File: src/rtl/cache_mem_pkg.sv
// Shared types and default sizing for the cache-to-memory bridge and its write buffer.
package cache_mem_pkg;

    localparam int unsigned WBUF_DEPTH = 4;
    localparam int unsigned MEM_ADDR_W = 32;
    localparam int unsigned MEM_DATA_W = 32;

    typedef enum logic [1:0] {
        IDLE   = 2'd0,
        WR_REQ = 2'd1,
        RD_REQ = 2'd2
    } bridge_state_e;

    typedef struct packed {
        logic [MEM_ADDR_W-1:0] addr;
        logic [MEM_DATA_W-1:0] data;
    } wbuf_entry_t;

endpackage

File: src/rtl/cache_wbuf_fifo.sv
// Posted write buffer: circular FIFO of {addr, data} with a youngest-match lookup port.
module cache_wbuf_fifo
    import cache_mem_pkg::*;
#(
    parameter int unsigned DEPTH  = WBUF_DEPTH,
    parameter int unsigned ADDR_W = MEM_ADDR_W,
    parameter int unsigned DATA_W = MEM_DATA_W
) (
    input  logic              clk,
    input  logic              reset,
    input  logic              push,
    input  logic [ADDR_W-1:0] push_addr,
    input  logic [DATA_W-1:0] push_data,
    input  logic              pop,
    output logic [ADDR_W-1:0] head_addr_c,
    output logic [DATA_W-1:0] head_data_c,
    output logic              full,
    output logic              empty,
    input  logic [ADDR_W-1:0] lookup_addr,
    output logic              hit_c,
    output logic [DATA_W-1:0] hit_data_c
);

    localparam int unsigned PTR_W = $clog2(DEPTH);
    localparam int unsigned CNT_W = PTR_W + 1;

    logic [ADDR_W-1:0] addr_mem [DEPTH];
    logic [DATA_W-1:0] data_mem [DEPTH];
    logic [PTR_W-1:0]  wr_ptr;
    logic [PTR_W-1:0]  rd_ptr;
    logic [CNT_W-1:0]  count;
    logic [CNT_W-1:0]  count_nxt;
    logic              do_push;
    logic              do_pop;

    assign do_push = push & ~full;
    assign do_pop  = pop & ~empty;

    always_comb begin
        count_nxt = count;
        if (do_push && !do_pop) begin
            count_nxt = count + CNT_W'(1);
        end else if (!do_push && do_pop) begin
            count_nxt = count - CNT_W'(1);
        end
    end

    // Pointers wrap naturally; full/empty are registered from the next count.
    always_ff @(posedge clk or posedge reset) begin
        if (reset) begin
            wr_ptr <= '0;
            rd_ptr <= '0;
            count  <= '0;
            full   <= 1'b0;
            empty  <= 1'b1;
        end else begin
            if (do_push) begin
                wr_ptr <= wr_ptr + PTR_W'(1);
            end
            if (do_pop) begin
                rd_ptr <= rd_ptr + PTR_W'(1);
            end
            count <= count_nxt;
            full  <= (count_nxt == CNT_W'(DEPTH));
            empty <= (count_nxt == '0);
        end
    end

    always_ff @(posedge clk) begin
        if (do_push) begin
            addr_mem[wr_ptr] <= push_addr;
            data_mem[wr_ptr] <= push_data;
        end
    end

    assign head_addr_c = addr_mem[rd_ptr];
    assign head_data_c = data_mem[rd_ptr];

    // Scan oldest to youngest so the youngest matching entry wins.
    always_comb begin
        hit_c      = 1'b0;
        hit_data_c = '0;
        for (int unsigned i = 0; i < DEPTH; i++) begin
            if ((CNT_W'(i) < count) && (addr_mem[rd_ptr + PTR_W'(i)] == lookup_addr)) begin
                hit_c      = 1'b1;
                hit_data_c = data_mem[rd_ptr + PTR_W'(i)];
            end
        end
    end

endmodule

File: src/rtl/cache_mem_bridge.sv
// Cache-side memory bridge: posted write buffer, read forwarding from the buffer,
// and a req/ack sequencer toward the slower external memory port.
module cache_mem_bridge
    import cache_mem_pkg::*;
#(
    parameter int unsigned DEPTH  = WBUF_DEPTH,
    parameter int unsigned ADDR_W = MEM_ADDR_W,
    parameter int unsigned DATA_W = MEM_DATA_W
) (
    input  logic              clk,
    input  logic              reset,
    input  logic              mem_read,
    input  logic              mem_write,
    input  logic [ADDR_W-1:0] mem_address,
    input  logic [DATA_W-1:0] mem_write_data,
    output logic [DATA_W-1:0] mem_read_data,
    output logic              mem_rvalid,
    output logic              wbuf_full,
    output logic              wbuf_empty,
    output logic              err_overflow,
    output logic              ext_req,
    output logic              ext_we,
    output logic [ADDR_W-1:0] ext_addr,
    output logic [DATA_W-1:0] ext_wdata,
    input  logic              ext_ack,
    input  logic [DATA_W-1:0] ext_rdata
);

    localparam logic [1:0] S_IDLE = 2'(IDLE);
    localparam logic [1:0] S_WR   = 2'(WR_REQ);
    localparam logic [1:0] S_RD   = 2'(RD_REQ);

    logic [1:0]        state;
    logic [1:0]        state_nxt;
    logic              mem_read_q;
    logic              rd_pending;
    logic [ADDR_W-1:0] rd_addr;

    logic              push_c;
    logic              pop_c;
    logic              rd_start_c;
    logic              rd_miss_c;
    logic              fwd_hit_c;
    logic              buf_hit_c;
    logic [DATA_W-1:0] fwd_data_c;
    logic [DATA_W-1:0] buf_data_c;
    logic [ADDR_W-1:0] head_addr_c;
    logic [DATA_W-1:0] head_data_c;
    logic [ADDR_W-1:0] rd_target_c;

    cache_wbuf_fifo #(
        .DEPTH  (DEPTH),
        .ADDR_W (ADDR_W),
        .DATA_W (DATA_W)
    ) u_wbuf (
        .clk         (clk),
        .reset       (reset),
        .push        (mem_write),
        .push_addr   (mem_address),
        .push_data   (mem_write_data),
        .pop         (pop_c),
        .head_addr_c (head_addr_c),
        .head_data_c (head_data_c),
        .full        (wbuf_full),
        .empty       (wbuf_empty),
        .lookup_addr (mem_address),
        .hit_c       (buf_hit_c),
        .hit_data_c  (buf_data_c)
    );

    // A same-cycle push shares mem_address with the lookup, so it always hits and is youngest.
    assign push_c      = mem_write & ~wbuf_full;
    assign pop_c       = (state == S_WR) & ext_ack;
    assign rd_start_c  = mem_read & ~mem_read_q & ~rd_pending;
    assign fwd_hit_c   = push_c | buf_hit_c;
    assign fwd_data_c  = push_c ? mem_write_data : buf_data_c;
    assign rd_miss_c   = rd_start_c & ~fwd_hit_c;
    assign rd_target_c = rd_pending ? rd_addr : mem_address;

    always_ff @(posedge clk or posedge reset) begin
        if (reset) begin
            state <= S_IDLE;
        end else begin
            state <= state_nxt;
        end
    end

    // Reads (pending or missing this cycle) take priority over draining the buffer.
    always_comb begin
        state_nxt = state;
        case (state)
            S_IDLE: begin
                if (rd_pending || rd_miss_c) begin
                    state_nxt = S_RD;
                end else if (!wbuf_empty) begin
                    state_nxt = S_WR;
                end
            end
            S_WR: begin
                if (ext_ack) begin
                    state_nxt = S_IDLE;
                end
            end
            S_RD: begin
                if (ext_ack) begin
                    state_nxt = S_IDLE;
                end
            end
            default: state_nxt = S_IDLE;
        endcase
    end

    always_ff @(posedge clk or posedge reset) begin
        if (reset) begin
            mem_read_q    <= 1'b0;
            rd_pending    <= 1'b0;
            rd_addr       <= '0;
            mem_read_data <= '0;
            mem_rvalid    <= 1'b0;
            err_overflow  <= 1'b0;
        end else begin
            mem_read_q <= mem_read;
            mem_rvalid <= 1'b0;
            if (mem_write && wbuf_full) begin
                err_overflow <= 1'b1;
            end
            if (rd_start_c) begin
                rd_addr <= mem_address;
                if (fwd_hit_c) begin
                    mem_read_data <= fwd_data_c;
                    mem_rvalid    <= 1'b1;
                end else begin
                    rd_pending <= 1'b1;
                end
            end
            if ((state == S_RD) && ext_ack) begin
                mem_read_data <= ext_rdata;
                mem_rvalid    <= 1'b1;
                rd_pending    <= 1'b0;
            end
        end
    end

    // External bus fields load on leaving IDLE and hold until the ack.
    always_ff @(posedge clk or posedge reset) begin
        if (reset) begin
            ext_req   <= 1'b0;
            ext_we    <= 1'b0;
            ext_addr  <= '0;
            ext_wdata <= '0;
        end else begin
            ext_req <= (state_nxt != S_IDLE);
            if (state == S_IDLE) begin
                if (state_nxt == S_RD) begin
                    ext_we    <= 1'b0;
                    ext_addr  <= rd_target_c;
                    ext_wdata <= '0;
                end else if (state_nxt == S_WR) begin
                    ext_we    <= 1'b1;
                    ext_addr  <= head_addr_c;
                    ext_wdata <= head_data_c;
                end
            end
        end
    end

endmodule

File: config.mk
export PLATFORM = asap7
export DESIGN_NAME = cache_mem_bridge
export DESIGN_NICKNAME = d
export VERILOG_FILES = /design/src/rtl/cache_mem_pkg.sv /design/src/rtl/cache_wbuf_fifo.sv /design/src/rtl/cache_mem_bridge.sv
export SDC_FILE = /design/constraint.sdc
export NUM_CORES = 1
export LEC_CHECK = 0
export BUFFER_PORTS_ARGS = -buffer_cell BUFx2_ASAP7_75t_R
export CAP_MARGIN = 5
export CORE_MARGIN = 1
export CORE_UTILIZATION = 56
export CORNER = TC
export CTS_CLUSTER_SIZE = 8
export DETAILED_ROUTE_END_ITERATION = 10
export PLACE_DENSITY = 0.76
export SLEW_MARGIN = 40
export SYNTH_ARGS = -nofsm -noshare
export SYNTH_HDL_FRONTEND = slang
export SYNTH_HIERARCHICAL = 1
export SYNTH_MINIMUM_KEEP_SIZE = 0
export SYNTH_SLANG_ARGS = --single-unit
File: constraint.sdc
# times in ps, capacitances in fF
create_clock -name clk -period 600 [get_ports clk]
set_clock_uncertainty 5 [all_clocks]
set_input_delay 120 -clock clk [delete_from_list [all_inputs] [get_ports clk]]
set_output_delay 120 -clock clk [all_outputs]
set_load 0.5 [all_outputs]
### Word level (Yosys, flattened, before mapping)

Memories as Yosys holds them, arrays and structs flattened.
Cells that the tools add are included.

| storage, ports and cells | value |
|---|---|
| register bits after elaboration | 145 |
| RAM bits | 256 |
| input port bits | 101 |
| output and inout bits | 102 |
| word-level logic and storage cells | 104 |
| memories kept | 2 |

Memory list:

| memory | depth | bits a word | rd ports | clocked after memory_dff | wr ports | line | source |
|---|---|---|---|---|---|---|---|
| u_wbuf.addr_mem | 4 | 32 | 4 | 0 | 1 | cache_wbuf_fifo.sv:27 | `logic [ADDR_W-1:0] addr_mem [DEPTH];` |
| u_wbuf.data_mem | 4 | 32 | 4 | 0 | 1 | cache_wbuf_fifo.sv:28 | `logic [DATA_W-1:0] data_mem [DEPTH];` |

| cells by class | value |
|---|---|
| add/sub/neg operators | 6 |
| magnitude comparators | 4 |
| equal/unequal tests | 10 |
| multiplexer cells | 33 |
| bitwise gates (word level) | 12 |
| reductions and logical operators | 21 |

Operators by type and width:

| operator | number |
|---|---|
| two-way mux 32 bit | 13 |
| equality test 32 bit | 4 |
| two-way mux 1 bit | 14 |
| logical AND 1 bit | 8 |
| nonzero test 2 bit | 4 |
| AND 1 bit | 6 |
| less-than comparator 1 x 3 -> 1 bit (first input constant) | 2 |
| less-than comparator 2 x 3 -> 1 bit (first input constant) | 2 |
| two-way mux 2 bit | 3 |
| two-way mux 3 bit | 2 |
| AND reduction 2 bit | 3 |
| NOT 1 bit | 5 |
| adder 2 x 1 -> 2 bit (second input constant) | 2 |
| adder 2 bit (second input constant) | 2 |
| equality test 2 x 1 -> 1 bit (second input constant) | 2 |
| equality test 2 bit (second input constant) | 2 |
| one-hot mux 2 bit (2 select lines) | 1 |
| adder 3 x 1 -> 3 bit (second input constant) | 1 |
| equality test 3 bit (second input constant) | 1 |
| zero test 3 bit | 1 |
| subtractor 3 x 1 -> 3 bit (second input constant) | 1 |
| zero test 1 bit | 2 |
| zero test 2 bit | 1 |
| inequality test 2 x 1 -> 1 bit (second input constant) | 1 |
| other kinds (3) | 3 |

### Depth between registers and ports, before layout

Gate-level depths: netlist of run 1.
An unclocked memory read counts as a cell.

| logic depth | value |
|---|---|
| depth in word-level cells | 16 |
| mapped depth | 19 |
| depth with buffers taken out | 14 |

### Modules after synthesis

Netlist of run 1, hierarchy kept.

Modules (own cells, without submodules):

| module | times used | cells each | area an instance (um^2) | seq. area each (um^2) |
|---|---|---|---|---|
| cache_wbuf_fifo | 1 | 2639 | 302.520 | 78.061 |
| cache_mem_bridge | 1 | 780 | 107.513 | 51.555 |

### Least setup slack after synthesis of run 1

Ideal clock, no wire load.

| path | value |
|---|---|
| kind | register -> register |
| start | register u_wbuf.rd_ptr[1] |
| end | register ext_addr[29] |
| library setup time | 18.8 ps |
| data arrival time | 540.0 ps |
| required time | 576.2 ps |
| path slack | 36.2 ps |
| stages on the path, launching flop included | 18 |
| buffers on the path | 5 |
| period minus slack after synthesis | 563.8 ps |
| cells stage by stage | DFFASRHQNx1 -> INVx2 -> BUFx3 -> BUFx2 -> OA211x2 -> OAI21x1 -> AND4x1 -> AND4x1 -> AND4x1 -> AND5x1 -> BUFx2 -> OR4x1 -> AO211x2 -> AO21x2 -> BUFx6f -> BUFx3 -> AND2x2 -> OA22x2 |

| between the ends | value |
|---|---|
| longest elaborated chain between the ends | 16 |

Ends and longest elaborated chain:

| item | line | source |
|---|---|---|
| start, declared | cache_wbuf_fifo.sv:30 | `logic [PTR_W-1:0] rd_ptr;` |
| start signal, assigned | cache_wbuf_fifo.sv:61 | `rd_ptr <= rd_ptr + PTR_W'(1);` |
| adder 2 x 1 -> 2 bit / memory read (4 x 32 bit) (equally long branches) | n/a |  |
| memory read (4 x 32 bit) (*) | n/a |  |
| equality test 32 bit / logical AND 1 bit (equally long branches) | cache_wbuf_fifo.sv:84 | `if ((CNT_W'(i) < count) && (addr_mem[rd_ptr + PTR_W'(i)] == lookup_addr)) begin` |
| logical AND 1 bit / two-way mux 1 bit (equally long branches) | cache_wbuf_fifo.sv:84 |  |
| two-way mux 1 bit (2 in series) | cache_wbuf_fifo.sv:84 |  |
| two-way mux 1 bit (*) | cache_wbuf_fifo.sv:84 |  |
| via buf_hit_c | cache_mem_bridge.sv:44 | `logic buf_hit_c;` |
| OR 1 bit (*) | cache_mem_bridge.sv:75 | `assign fwd_hit_c = push_c \| buf_hit_c;` |
| NOT 1 bit (*) | cache_mem_bridge.sv:77 | `assign rd_miss_c = rd_start_c & ~fwd_hit_c;` |
| AND 1 bit (*) | cache_mem_bridge.sv:77 |  |
| logical OR 1 bit (*) | cache_mem_bridge.sv:93 | `if (rd_pending \|\| rd_miss_c) begin` |
| two-way mux 2 bit (*) | cache_mem_bridge.sv:93 |  |
| one-hot mux 2 bit (2 select lines) (*) | cache_mem_bridge.sv:91 | `case (state)` |
| equality test 2 bit / equality test 2 x 1 -> 1 bit (equally long branches) | cache_mem_bridge.sv:154, cache_mem_bridge.sv:158 |  |
| nonzero test 2 bit (no source line) | n/a |  |
| AND reduction 2 bit (no source line) | n/a |  |
| end signal, assigned | cache_mem_bridge.sv:156 | `ext_addr <= rd_target_c;` |
| end signal, assigned | cache_mem_bridge.sv:160 | `ext_addr <= head_addr_c;` |
| end, declared | cache_mem_bridge.sv:23 | `output logic [ADDR_W-1:0] ext_addr,` |

Mark *: on every way through the listed nets, which the timed path passes. The rest lies on a longest branch. The select of a mux whose other input is x is not followed.
A chain may end at the register's enable or synchronous reset.

### Worst setup path after layout of run 1

| path | value |
|---|---|
| start | register u_wbuf.rd_ptr[0] |
| end | register ext_addr[25] |

Same word-level chain as after synthesis.

==> results.cfg, run 1 <==
[status]
outcome = finished with violations
violations = setup timing

[timing]
maxSlewHeadroom_pct = 34.7
period_share_pct = 102
layout_min_cycle_time_ps = 612
rsz0062_at_grt = yes
worst_pin_slew_ps = 209
maxSlewViolCount = 0
max_freq_ghz = 1.63
setup_tns_ps = -350
finalSetupViolations = 55
finalHoldViolations = 0
postLayoutSetupSlackWorst_ps = -11.9

[job]
cap_violations = 0

[logic_synthesis]
ys.flop_type = DFFHQNx1
synth_top_area_share_pct = 18.2
synth_area_leaders = DFFHQNx1 (18%), DFFASRHQNx1 (13%), AO21x1 (13%)
yosys.area.top_type = DFFHQNx1
yosysWarnings = 33
synth_adder_area_share_pct = 0
synth.distinct_cells = 47
synthSimpleGateAreaFrac_pct = 21.1
synth-compound-area-share_pct = 34.7
syn_area_um2 = 410
synth-xor-area-share_pct = 3.21
synth_comb_area_leader = compound AO/OA/AOI/OAI gates
synth_most_common_cell = AO21x1
synth_common_cells = AO21x1 (590), INVx1 (326), OA211x2 (279)
syn_inst = 3419
syn_avg_cell_area_um2 = 0.120
synth_seq_cells = 401
seq_area_frac_synth_pct = 31.6
synthArstFlopShare_pct = 36.2

[worst_setup_path]
cp.required_ps = 671
cp.arrival_ps = 683
reg2regPathDepth = 15
r2r-end = ext_addr[25]
cp-end-kind = register
cp-start-kind = register
reg2reg_from = u_wbuf/rd_ptr[0]
crit_fanout = 35
critical_path_class = reg2reg
rrSetupSlack_ps = -12

[drt]
drt_first_pass_iters = 5
antenna_left = 0
drc = 0
viasPerCell = 8.31
routed_wl_um = 10800
drt_iter0_markers = 974
vias = 33000
wl_per_cell_um = 2.72

[floorplanning]
initial_core_util_pct = 56.8
rows = 99
dieArea_um2 = 844
ioPinCount = 203
die_w_um = 29.1
die_height_um = 29.1
core_um2 = 722

[cells_and_area]
multi_input_area_um2 = 242
final-instance-count-excl-fill = 3977
nFillCells = 3901
area_delta_synth_final_pct = 11.6
insertedDiodeCount = 0
layout.nets = 3793
drive_gt1_share_pct = 36.7
seqCellArea_um2 = 130
final_util_pct = 63.4

[hold_path]
holdPathStages = 1
hold_end = mem_read_q
hp-start = mem_read
min_path_type = in2reg

[placed_design]
numPortBuffers = 202
dp_cells = 3852
hpwl_um = 7490
gp_congestion = 0.671

[global_route]
grt_max_degree = 105
grt_pass1_vias = 28300
track_usage_pct = 14.7
grt_pass1_wl_um = 15700
grt-ovfl-total = 0

[power_and_ir_drop]
leakagePower_nw = 377
powerDensity_nw_per_um2 = 15900
ir_drop_v = 0.00711
p_total_mw = 7.28

[cts]
htree_levels = 2
cts-root-buf = BUFx8
cts_buffers = 56
worstSkewPairLatency_ps = 109
cts_hold_buf = 0
cts_buffer_depth = 3
clk_pin_slew_ps = 12
clkSinkCount = 401
cts_tree = built
[logic make-up (layout without fill, tap and decap cells)]
kind of cell	after synthesis	count (layout)
AO/OA/AOI/OAI	1345	1345
AND/OR/NAND/NOR	960	960
buffers and inverters	629	796
flip-flops	401	401
XOR/XNOR	82	82
other	2	145
[stage by stage]
step           setup WS [ps]  instance area [µm²]  hold WS, ps
2_1_floorplan           36.2                  416         52.5
3_3_place_gp            12.1                  429         54.9
3_5_place_dp            9.81                  430         54.8
4_1_cts                0.343                  451         14.2
5_1_grt                -18.0                  458         12.0
6_report               -11.9                  458         18.8
[layout by cell type (no fill, tap or decap), drive strengths merged, types with 41 or more instances in the layout]
| cell type | count |
|---|---|
| AND2 | 166 |
| AND3 | 79 |
| AND4 | 83 |
| AO21 | 648 |
| AO22 | 43 |
| AOI21 | 48 |
| BUF | 458 |
| DFFASRHQN | 145 |
| DFFHQN | 256 |
| INV | 337 |
| NAND2 | 273 |
| NOR2 | 259 |
| OA21 | 184 |
| OA211 | 279 |
| OR2 | 41 |
| TIEHI | 145 |
| XNOR2 | 74 |
[sequential cells by signal, indices dropped and copies added (netlist names)]
signal / cells
u_wbuf/addr_mem: 128
u_wbuf/data_mem: 128
ext_addr: 32
ext_wdata: 32
mem_read_data: 32
rd_addr: 32
u_wbuf/count: 3
state: 2
u_wbuf/rd_ptr: 2
u_wbuf/wr_ptr: 2
err_overflow: 1
ext_req: 1
ext_we: 1
mem_read_q: 1
mem_rvalid: 1
rd_pending: 1
u_wbuf/empty: 1
u_wbuf/full: 1
[per-layer routing]
layer | GRT usage [%] | part of all wire [%] | up-vias | wire length [µm]
M7 | 0 | 0 | - | 0
M6 | 0 | 0 | 0 | 0
M5 | 4.17 | 4.2 | 2 | 460
M4 | 3.21 | 12 | 359 | 1340
M3 | 30.7 | 49 | 2472 | 5360
M2 | 33.6 | 34 | 17900 | 3680
M1 | - | - | 12300 | -
[worst max-delay path by stage]
stage / from / to / slack [ps] / depth (start not counted)
after floorplan: u_wbuf/rd_ptr[1] / ext_addr[29] / 36 / 17
after global placement: u_wbuf/rd_ptr[1] / ext_wdata[4] / 12 / 14
after detailed placement: u_wbuf/rd_ptr[1] / ext_wdata[6] / 10 / 14
after CTS: u_wbuf/rd_ptr[1] / ext_addr[18] / 0.3 / 15
after global routing: u_wbuf/rd_ptr[0] / mem_read_data[24] / -18 / 16
final: u_wbuf/rd_ptr[0] / ext_addr[25] / -12 / 15
[worst max-delay path, stage by stage (launching register included)]
cell and delay, ps:
DFFASRHQNx1 71, BUFx6f 34, BUFx6f 37, AND2x2 31, AO21x1 31, AO22x1 36, OR4x1 41, AOI211x1 22
AND4x1 42, AND3x1 28, OR4x1 26, AO211x2 32, AO21x2 42, BUFx12f 30, AND2x2 29, OA22x2 22
[final cells by class]
class | count | share of cell area [%]
Timing Repair inverter | 2 | 0.0287
Clock inverter | 3 | 0.175
Sequential cell | 401 | 28.3
Multi-Input combinational cell | 2387 | 52.9
Clock buffer | 92 | 4.39
Timing Repair Buffer | 366 | 7.94
Tie cell | 145 | 1.39
Tap cell | 248 | 1.58
Inverter | 333 | 3.25
[where the power goes]
| group | switching (mW) | leakage (nW) | total, mW | internal (mW) |
|---|---|---|---|---|
| Sequential | 0.340 | 84.1 | 1.82 | 1.48 |
| Clock | 0.373 | 31.0 | 1.05 | 0.681 |
| Combinational | 2.15 | 262 | 4.41 | 2.26 |
[repair_timing]
| action | in CTS | in global routing |
|---|---|---|
| endpoints found under the setup margin | 0 | 96 |
| resized for setup | 0 | 61 |
| setup buffers | 0 | 15 |
No activity file was read; power rests on OpenSTA's default activity.
==> run 2, diff against run 1 <==
Clock period 600 ps to 735 ps, I/O delays scaled along.
==> run 2 against run 1 <==
Effect of this change: the flow now finishes without violations; flip-flop and latch count is the same; power shrank 20%; clock power shrank 18%; cell area shrank 1.9%.
==> results.cfg, run 2 (same netlist as run 1, synthesis figures left out) <==
[cts]
cts_buffer_depth = 3
cts_tree = built
clkSinkCount = 401
worstSkewPairLatency_ps = 107
clk_pin_slew_ps = 11
htree_levels = 2
cts_buffers = 56
cts_hold_buf = 0
cts-root-buf = BUFx8

[worst_setup_path]
startpoint = u_wbuf/rd_ptr[1]
r2r-end = ext_addr[14]
crit_fanout = 88
cp-start-kind = register
rrSetupSlack_ps = 29
reg2regPathDepth = 14
critical_path_class = reg2reg
crit_chain = BUFx24 -> BUFx24 -> OA211x2 -> OA21x2 -> OR4x1 -> OR5x1 -> OR4x1 -> NOR3x1 -> OR4x1 -> AO211x2 -> AO21x2 -> BUFx6f -> AND2x2 -> OA22x2
cp.arrival_ps = 776
crit_path_frequent_cell = OR4x1
reg2reg_from = u_wbuf/rd_ptr[1]
cp.required_ps = 805
worst_path_max_delay_cell = DFFASRHQNx1
slowest_delay_ps = 83
cp-end-kind = register

[timing]
postLayoutSetupSlackWorst_ps = 29.1
layout_min_cycle_time_ps = 706
max_freq_ghz = 1.42
rsz0062_at_grt = no
finalHoldViolations = 0
maxSlewViolCount = 0
setup_tns_ps = 0
finalSetupViolations = 0
worst_pin_slew_ps = 191
period_share_pct = 96.0
maxSlewHeadroom_pct = 40.3

[power_and_ir_drop]
p_total_mw = 5.82
seqPwrFrac_pct = 25.5
leakagePower_nw = 364
swShare_pct = 39.3
power.switching_mw = 2.29
comb_power_share_pct = 59.7
powerDensity_nw_per_um2 = 13000
ir_drop_v = 0.00490
power.internal_mw = 3.54
power_frac_clock_pct = 14.8

[cells_and_area]
nFillCells = 3918
insertedDiodeCount = 0
drive_gt1_share_pct = 35.0
reg_top3 = u_wbuf/addr_mem x128, u_wbuf/data_mem x128
seqCellArea_um2 = 130
layout.nets = 3705
final_cell_mix = AO21x1 (590), INVx1 (325), OA211x2 (279)
layout_commonest_cell = AO21x1
area_delta_synth_final_pct = 9.49
multi_input_area_um2 = 242

[global_route]
m3_usage_pct = 31.1
track_usage_pct = 14.5
grt_max_degree = 287
grt_pass1_vias = 28100
grt_pass1_wl_um = 15600
gr-usage-m4_pct = 3.19
grt-ovfl-total = 0
grt.busiest_layer = M2
grtUsagem2_pct = 32.6

[drt]
drt_iter0_markers = 1044
drt_first_pass_iters = 7
wl_per_cell_um = 2.72
routed_wl_um = 10600
viasPerCell = 8.34
vias = 32400
antenna_left = 0
drc = 0

[floorplanning]
ioPinCount = 203
die_w_um = 29.1
core_um2 = 722
die_height_um = 29.1
initial_core_util_pct = 56.8
rows = 99
dieArea_um2 = 844

[placed_design]
numPortBuffers = 202
hpwl_um = 7090
gp_congestion = 0.641
place_ws_ps = 40.6

[hold_path]
holdPathStages = 1
hold_end = mem_read_q
min_path_type = in2reg
hp-start = mem_read

[status]
outcome = finished clean

[job]
cap_violations = 0
-- run 2: cell count changes in the layout (fill, tap and decap cells not counted), moves of 8 or more --
cell / previous run / this run
BUFx16f: 53 / 61
BUFx12f: 13 / 1
BUFx4f: 9 / 0
BUFx6f: 45 / 18
BUFx3: 85 / 36
-- run 2: cell type report --
| cell class | instances | area share [%] |
|---|---|---|
| Timing Repair Buffer | 279 | 6.21 |
| Clock buffer | 95 | 4.53 |
| Tie cell | 145 | 1.41 |
| Sequential cell | 401 | 28.9 |
| Clock inverter | 3 | 0.179 |
| Tap cell | 248 | 1.61 |
| Inverter | 333 | 3.31 |
| Multi-Input combinational cell | 2388 | 53.9 |
-- run 2: how the worst max path moves through the flow --
stage                               to  slack (ps)
after floorplan           ext_addr[29]         169
after global placement    ext_addr[15]          46
after detailed placement  ext_addr[14]          41
after CTS                 ext_addr[14]          28
after global routing      ext_addr[15]          19
final                     ext_addr[14]          29
-- run 2: what timing repair did --
| item | in CTS | in global routing |
|---|---|---|
| setup buffers | 0 | 4 |
| endpoints found under the setup margin | 0 | 52 |
| gates resized for setup | 0 | 8 |
-- run 2: stage by stage --
stage / cells / utilization (%) / instance area [µm²] / hold slack [ps]
after CTS: 3871 / 61.4 / 443 / 41.8
after floorplan: 3562 / - / 416 / 52.5
after global placement: 3771 / 58.3 / 421 / 55.0
after global routing: 3892 / 62.2 / 449 / 40.1
final: 3892 / 62.2 / 449 / 43.1
after detailed placement: 3773 / 58.4 / 422 / 55.7
-- run 2: critical path: cells and delay by family (launching register included) --
family	cells	cell delay, ps
flops	1	83
buf+inv	3	127
simple gates	6	213
compound gates	5	193
-- run 2: per-layer routing --
metal	vias up	wire [µm]	share of wire [%]
M7	-	0	0
M6	0	3	0.028
M5	7	413	3.9
M4	327	1210	11
M3	2325	5330	50
M2	17700	3640	34
M1	12100	-	-
-- run 2: power groups by stage --
stage	clock network, mW	registers, mW	logic (mW)
CTS	0.867	1.48	3.38
floorplan	0	1.46	3.02
detailed placement	0	1.49	3.36
global route	0.892	1.50	3.60
global placement	0	1.49	3.34
finish	0.864	1.48	3.48
==> run 3, diff against run 2 <==
Settings changed: PLACE_DENSITY 0.76 to not set, PLACE_DENSITY_LB_ADDON set to 0.05.
==> run 3 against run 2 <==
Effect of this change: critical path depth rose by 1; final cell count barely moved; non-clock buffer count rose by 3; routed wire length rose by 4.3%; cell area barely moved; register-to-register slack got worse by 28 ps; largest power group unchanged.
==> results.cfg, run 3 (same netlist as run 1, synthesis figures left out) <==
[cells_and_area]
final-instance-count-excl-fill = 3889
final_cell_mix = AO21x1 (589), INVx1 (325), OA211x2 (279)
insertedDiodeCount = 0
area_delta_synth_final_pct = 9.41
final_util_pct = 62.2
layout.nets = 3707
drive_gt1_share_pct = 35.0
reg_top3 = u_wbuf/addr_mem x128, u_wbuf/data_mem x128
layout_commonest_cell = AO21x1
final_area_um2 = 449

[global_route]
track_usage_pct = 15.2
grt_max_degree = 163
grt-ovfl-total = 0
grt_pass1_vias = 29100
grt_pass1_wl_um = 16200

[drt]
viasPerCell = 8.40
routed_wl_um = 11100
antenna_left = 0
wl_per_cell_um = 2.84
vias = 32700
drc = 0
drt_iter0_markers = 939
drt_first_pass_iters = 4

[worst_setup_path]
critical_path_class = reg2reg
cp-end-kind = register
worst_path_max_delay_cell = DFFASRHQNx1
endpoint = mem_read_data[30]
reg2reg_from = u_wbuf/rd_ptr[0]
crit_cells = 15
cp.required_ps = 819
crit_fanout = 123
startpoint = u_wbuf/rd_ptr[0]
cpLargestDelayFamily = compound AO/OA/AOI/OAI gates
slowest_delay_ps = 82
cp.arrival_ps = 818
cp-start-kind = register
rrSetupSlack_ps = 0.7
worst-path-buf-inv = 3
reg2regPathDepth = 15
crit_chain = BUFx24 -> BUFx24 -> NAND2x1 -> OA211x2 -> AO21x1 -> XNOR2x2 -> OR4x1 -> OR5x1 -> OR4x1 -> BUFx3 -> OA21x2 -> AO22x2 -> AO21x1 -> OA211x2 -> AO21x2
r2r-end = mem_read_data[30]

[power_and_ir_drop]
power.switching_mw = 2.31
power.internal_mw = 3.54
swShare_pct = 39.4
powerDensity_nw_per_um2 = 13000
power_frac_clock_pct = 14.5
comb_power_share_pct = 60.1
seqPwrFrac_pct = 25.4
ir_drop_v = 0.00516
leakagePower_nw = 364
p_total_mw = 5.85

[placed_design]
place_area_um2 = 422
place_ws_ps = 76.1
hpwl_um = 7410
dp_cells = 3779
gp_congestion = 0.661
numPortBuffers = 202

[floorplanning]
ioPinCount = 203
dieArea_um2 = 844
core_um2 = 722
die_w_um = 29.1
rows = 99
initial_core_util_pct = 56.8
die_height_um = 29.1

[timing]
finalHoldViolations = 0
worst_pin_slew_ps = 214
layout_min_cycle_time_ps = 734
postLayoutSetupSlackWorst_ps = 0.703
setup_tns_ps = 0
maxSlewHeadroom_pct = 33.0
whs_ps = 54.3
rsz0062_at_grt = no
period_share_pct = 99.9
max_freq_ghz = 1.36
finalSetupViolations = 0
maxSlewViolCount = 0

[hold_path]
min_path_type = in2reg
holdPathStages = 1

[cts]
cts_resized = 0
cts_buffer_depth = 3
cts_buffers = 56
cts_setup_buffers = 0
clkSinkCount = 401
clk_pin_slew_ps = 11
cts-root-buf = BUFx8
cts_tree = built
worstSkewPairLatency_ps = 105
cts_hold_buf = 0
htree_levels = 2

[job]
cap_violations = 0

[status]
outcome = finished clean
==> run 3: cell types whose count changed in the layout (fill, tap and decap cells not counted), sizes merged <==
cell     previous run  this run
BUF               374       372
CKINVDC             1         0
AO21              649       648
INV               335       336
==> run 3: power by group through the flow <==
stage	Combinational (mW)	Sequential (mW)	Clock (mW)
3_5_place_dp	3.39	1.50	0
5_1_grt	3.64	1.50	0.878
2_1_floorplan	3.02	1.46	0
6_report	3.52	1.48	0.848
3_3_place_gp	3.36	1.50	0
4_1_cts	3.41	1.48	0.853
==> run 3: worst register-to-register path: stages, from the launching register on <==
cell,delay [ps]
DFFASRHQNx1,82
BUFx24,44
BUFx24,51
NAND2x1,110
OA211x2,36
AO21x1,23
XNOR2x2,38
OR4x1,38
OR5x1,39
OR4x1,43
BUFx3,55
OA21x2,46
AO22x2,26
AO21x1,26
OA211x2,34
AO21x2,26
==> run 3: worst min-delay path by stage <==
stage          slack (ps)    endpoint      from
6_report               54  mem_read_q  mem_read
5_1_grt                44  mem_read_q  mem_read
2_1_floorplan          53      ext_we    ext_we
4_1_cts                48  mem_read_q  mem_read
3_3_place_gp           58      ext_we    ext_we
3_5_place_dp           57      ext_we    ext_we
==> run 3: per-layer routing <==
| layer | GRT usage [%] | part of all wire [%] | wire [µm] |
|---|---|---|---|
| M2 | 32.8 | 34 | 3770 |
| M3 | 33.4 | 51 | 5690 |
| M4 | 3.44 | 10 | 1110 |
| M5 | 4.18 | 4.3 | 480 |
| M6 | 0 | 0.045 | 5 |
| M7 | 0 | 0.027 | 3 |
==> run 3: area by class of cell <==
type | count | area, µm²
multi-input combinational | 2387 | 242
inverter | 333 | 14.8
sequential | 401 | 130
clock inverter | 3 | 0.394
timing repair buffer | 282 | 28.5
clock buffer | 90 | 20.0
fill | 3865 | 273
tie | 145 | 6.34
tap | 248 | 7.23
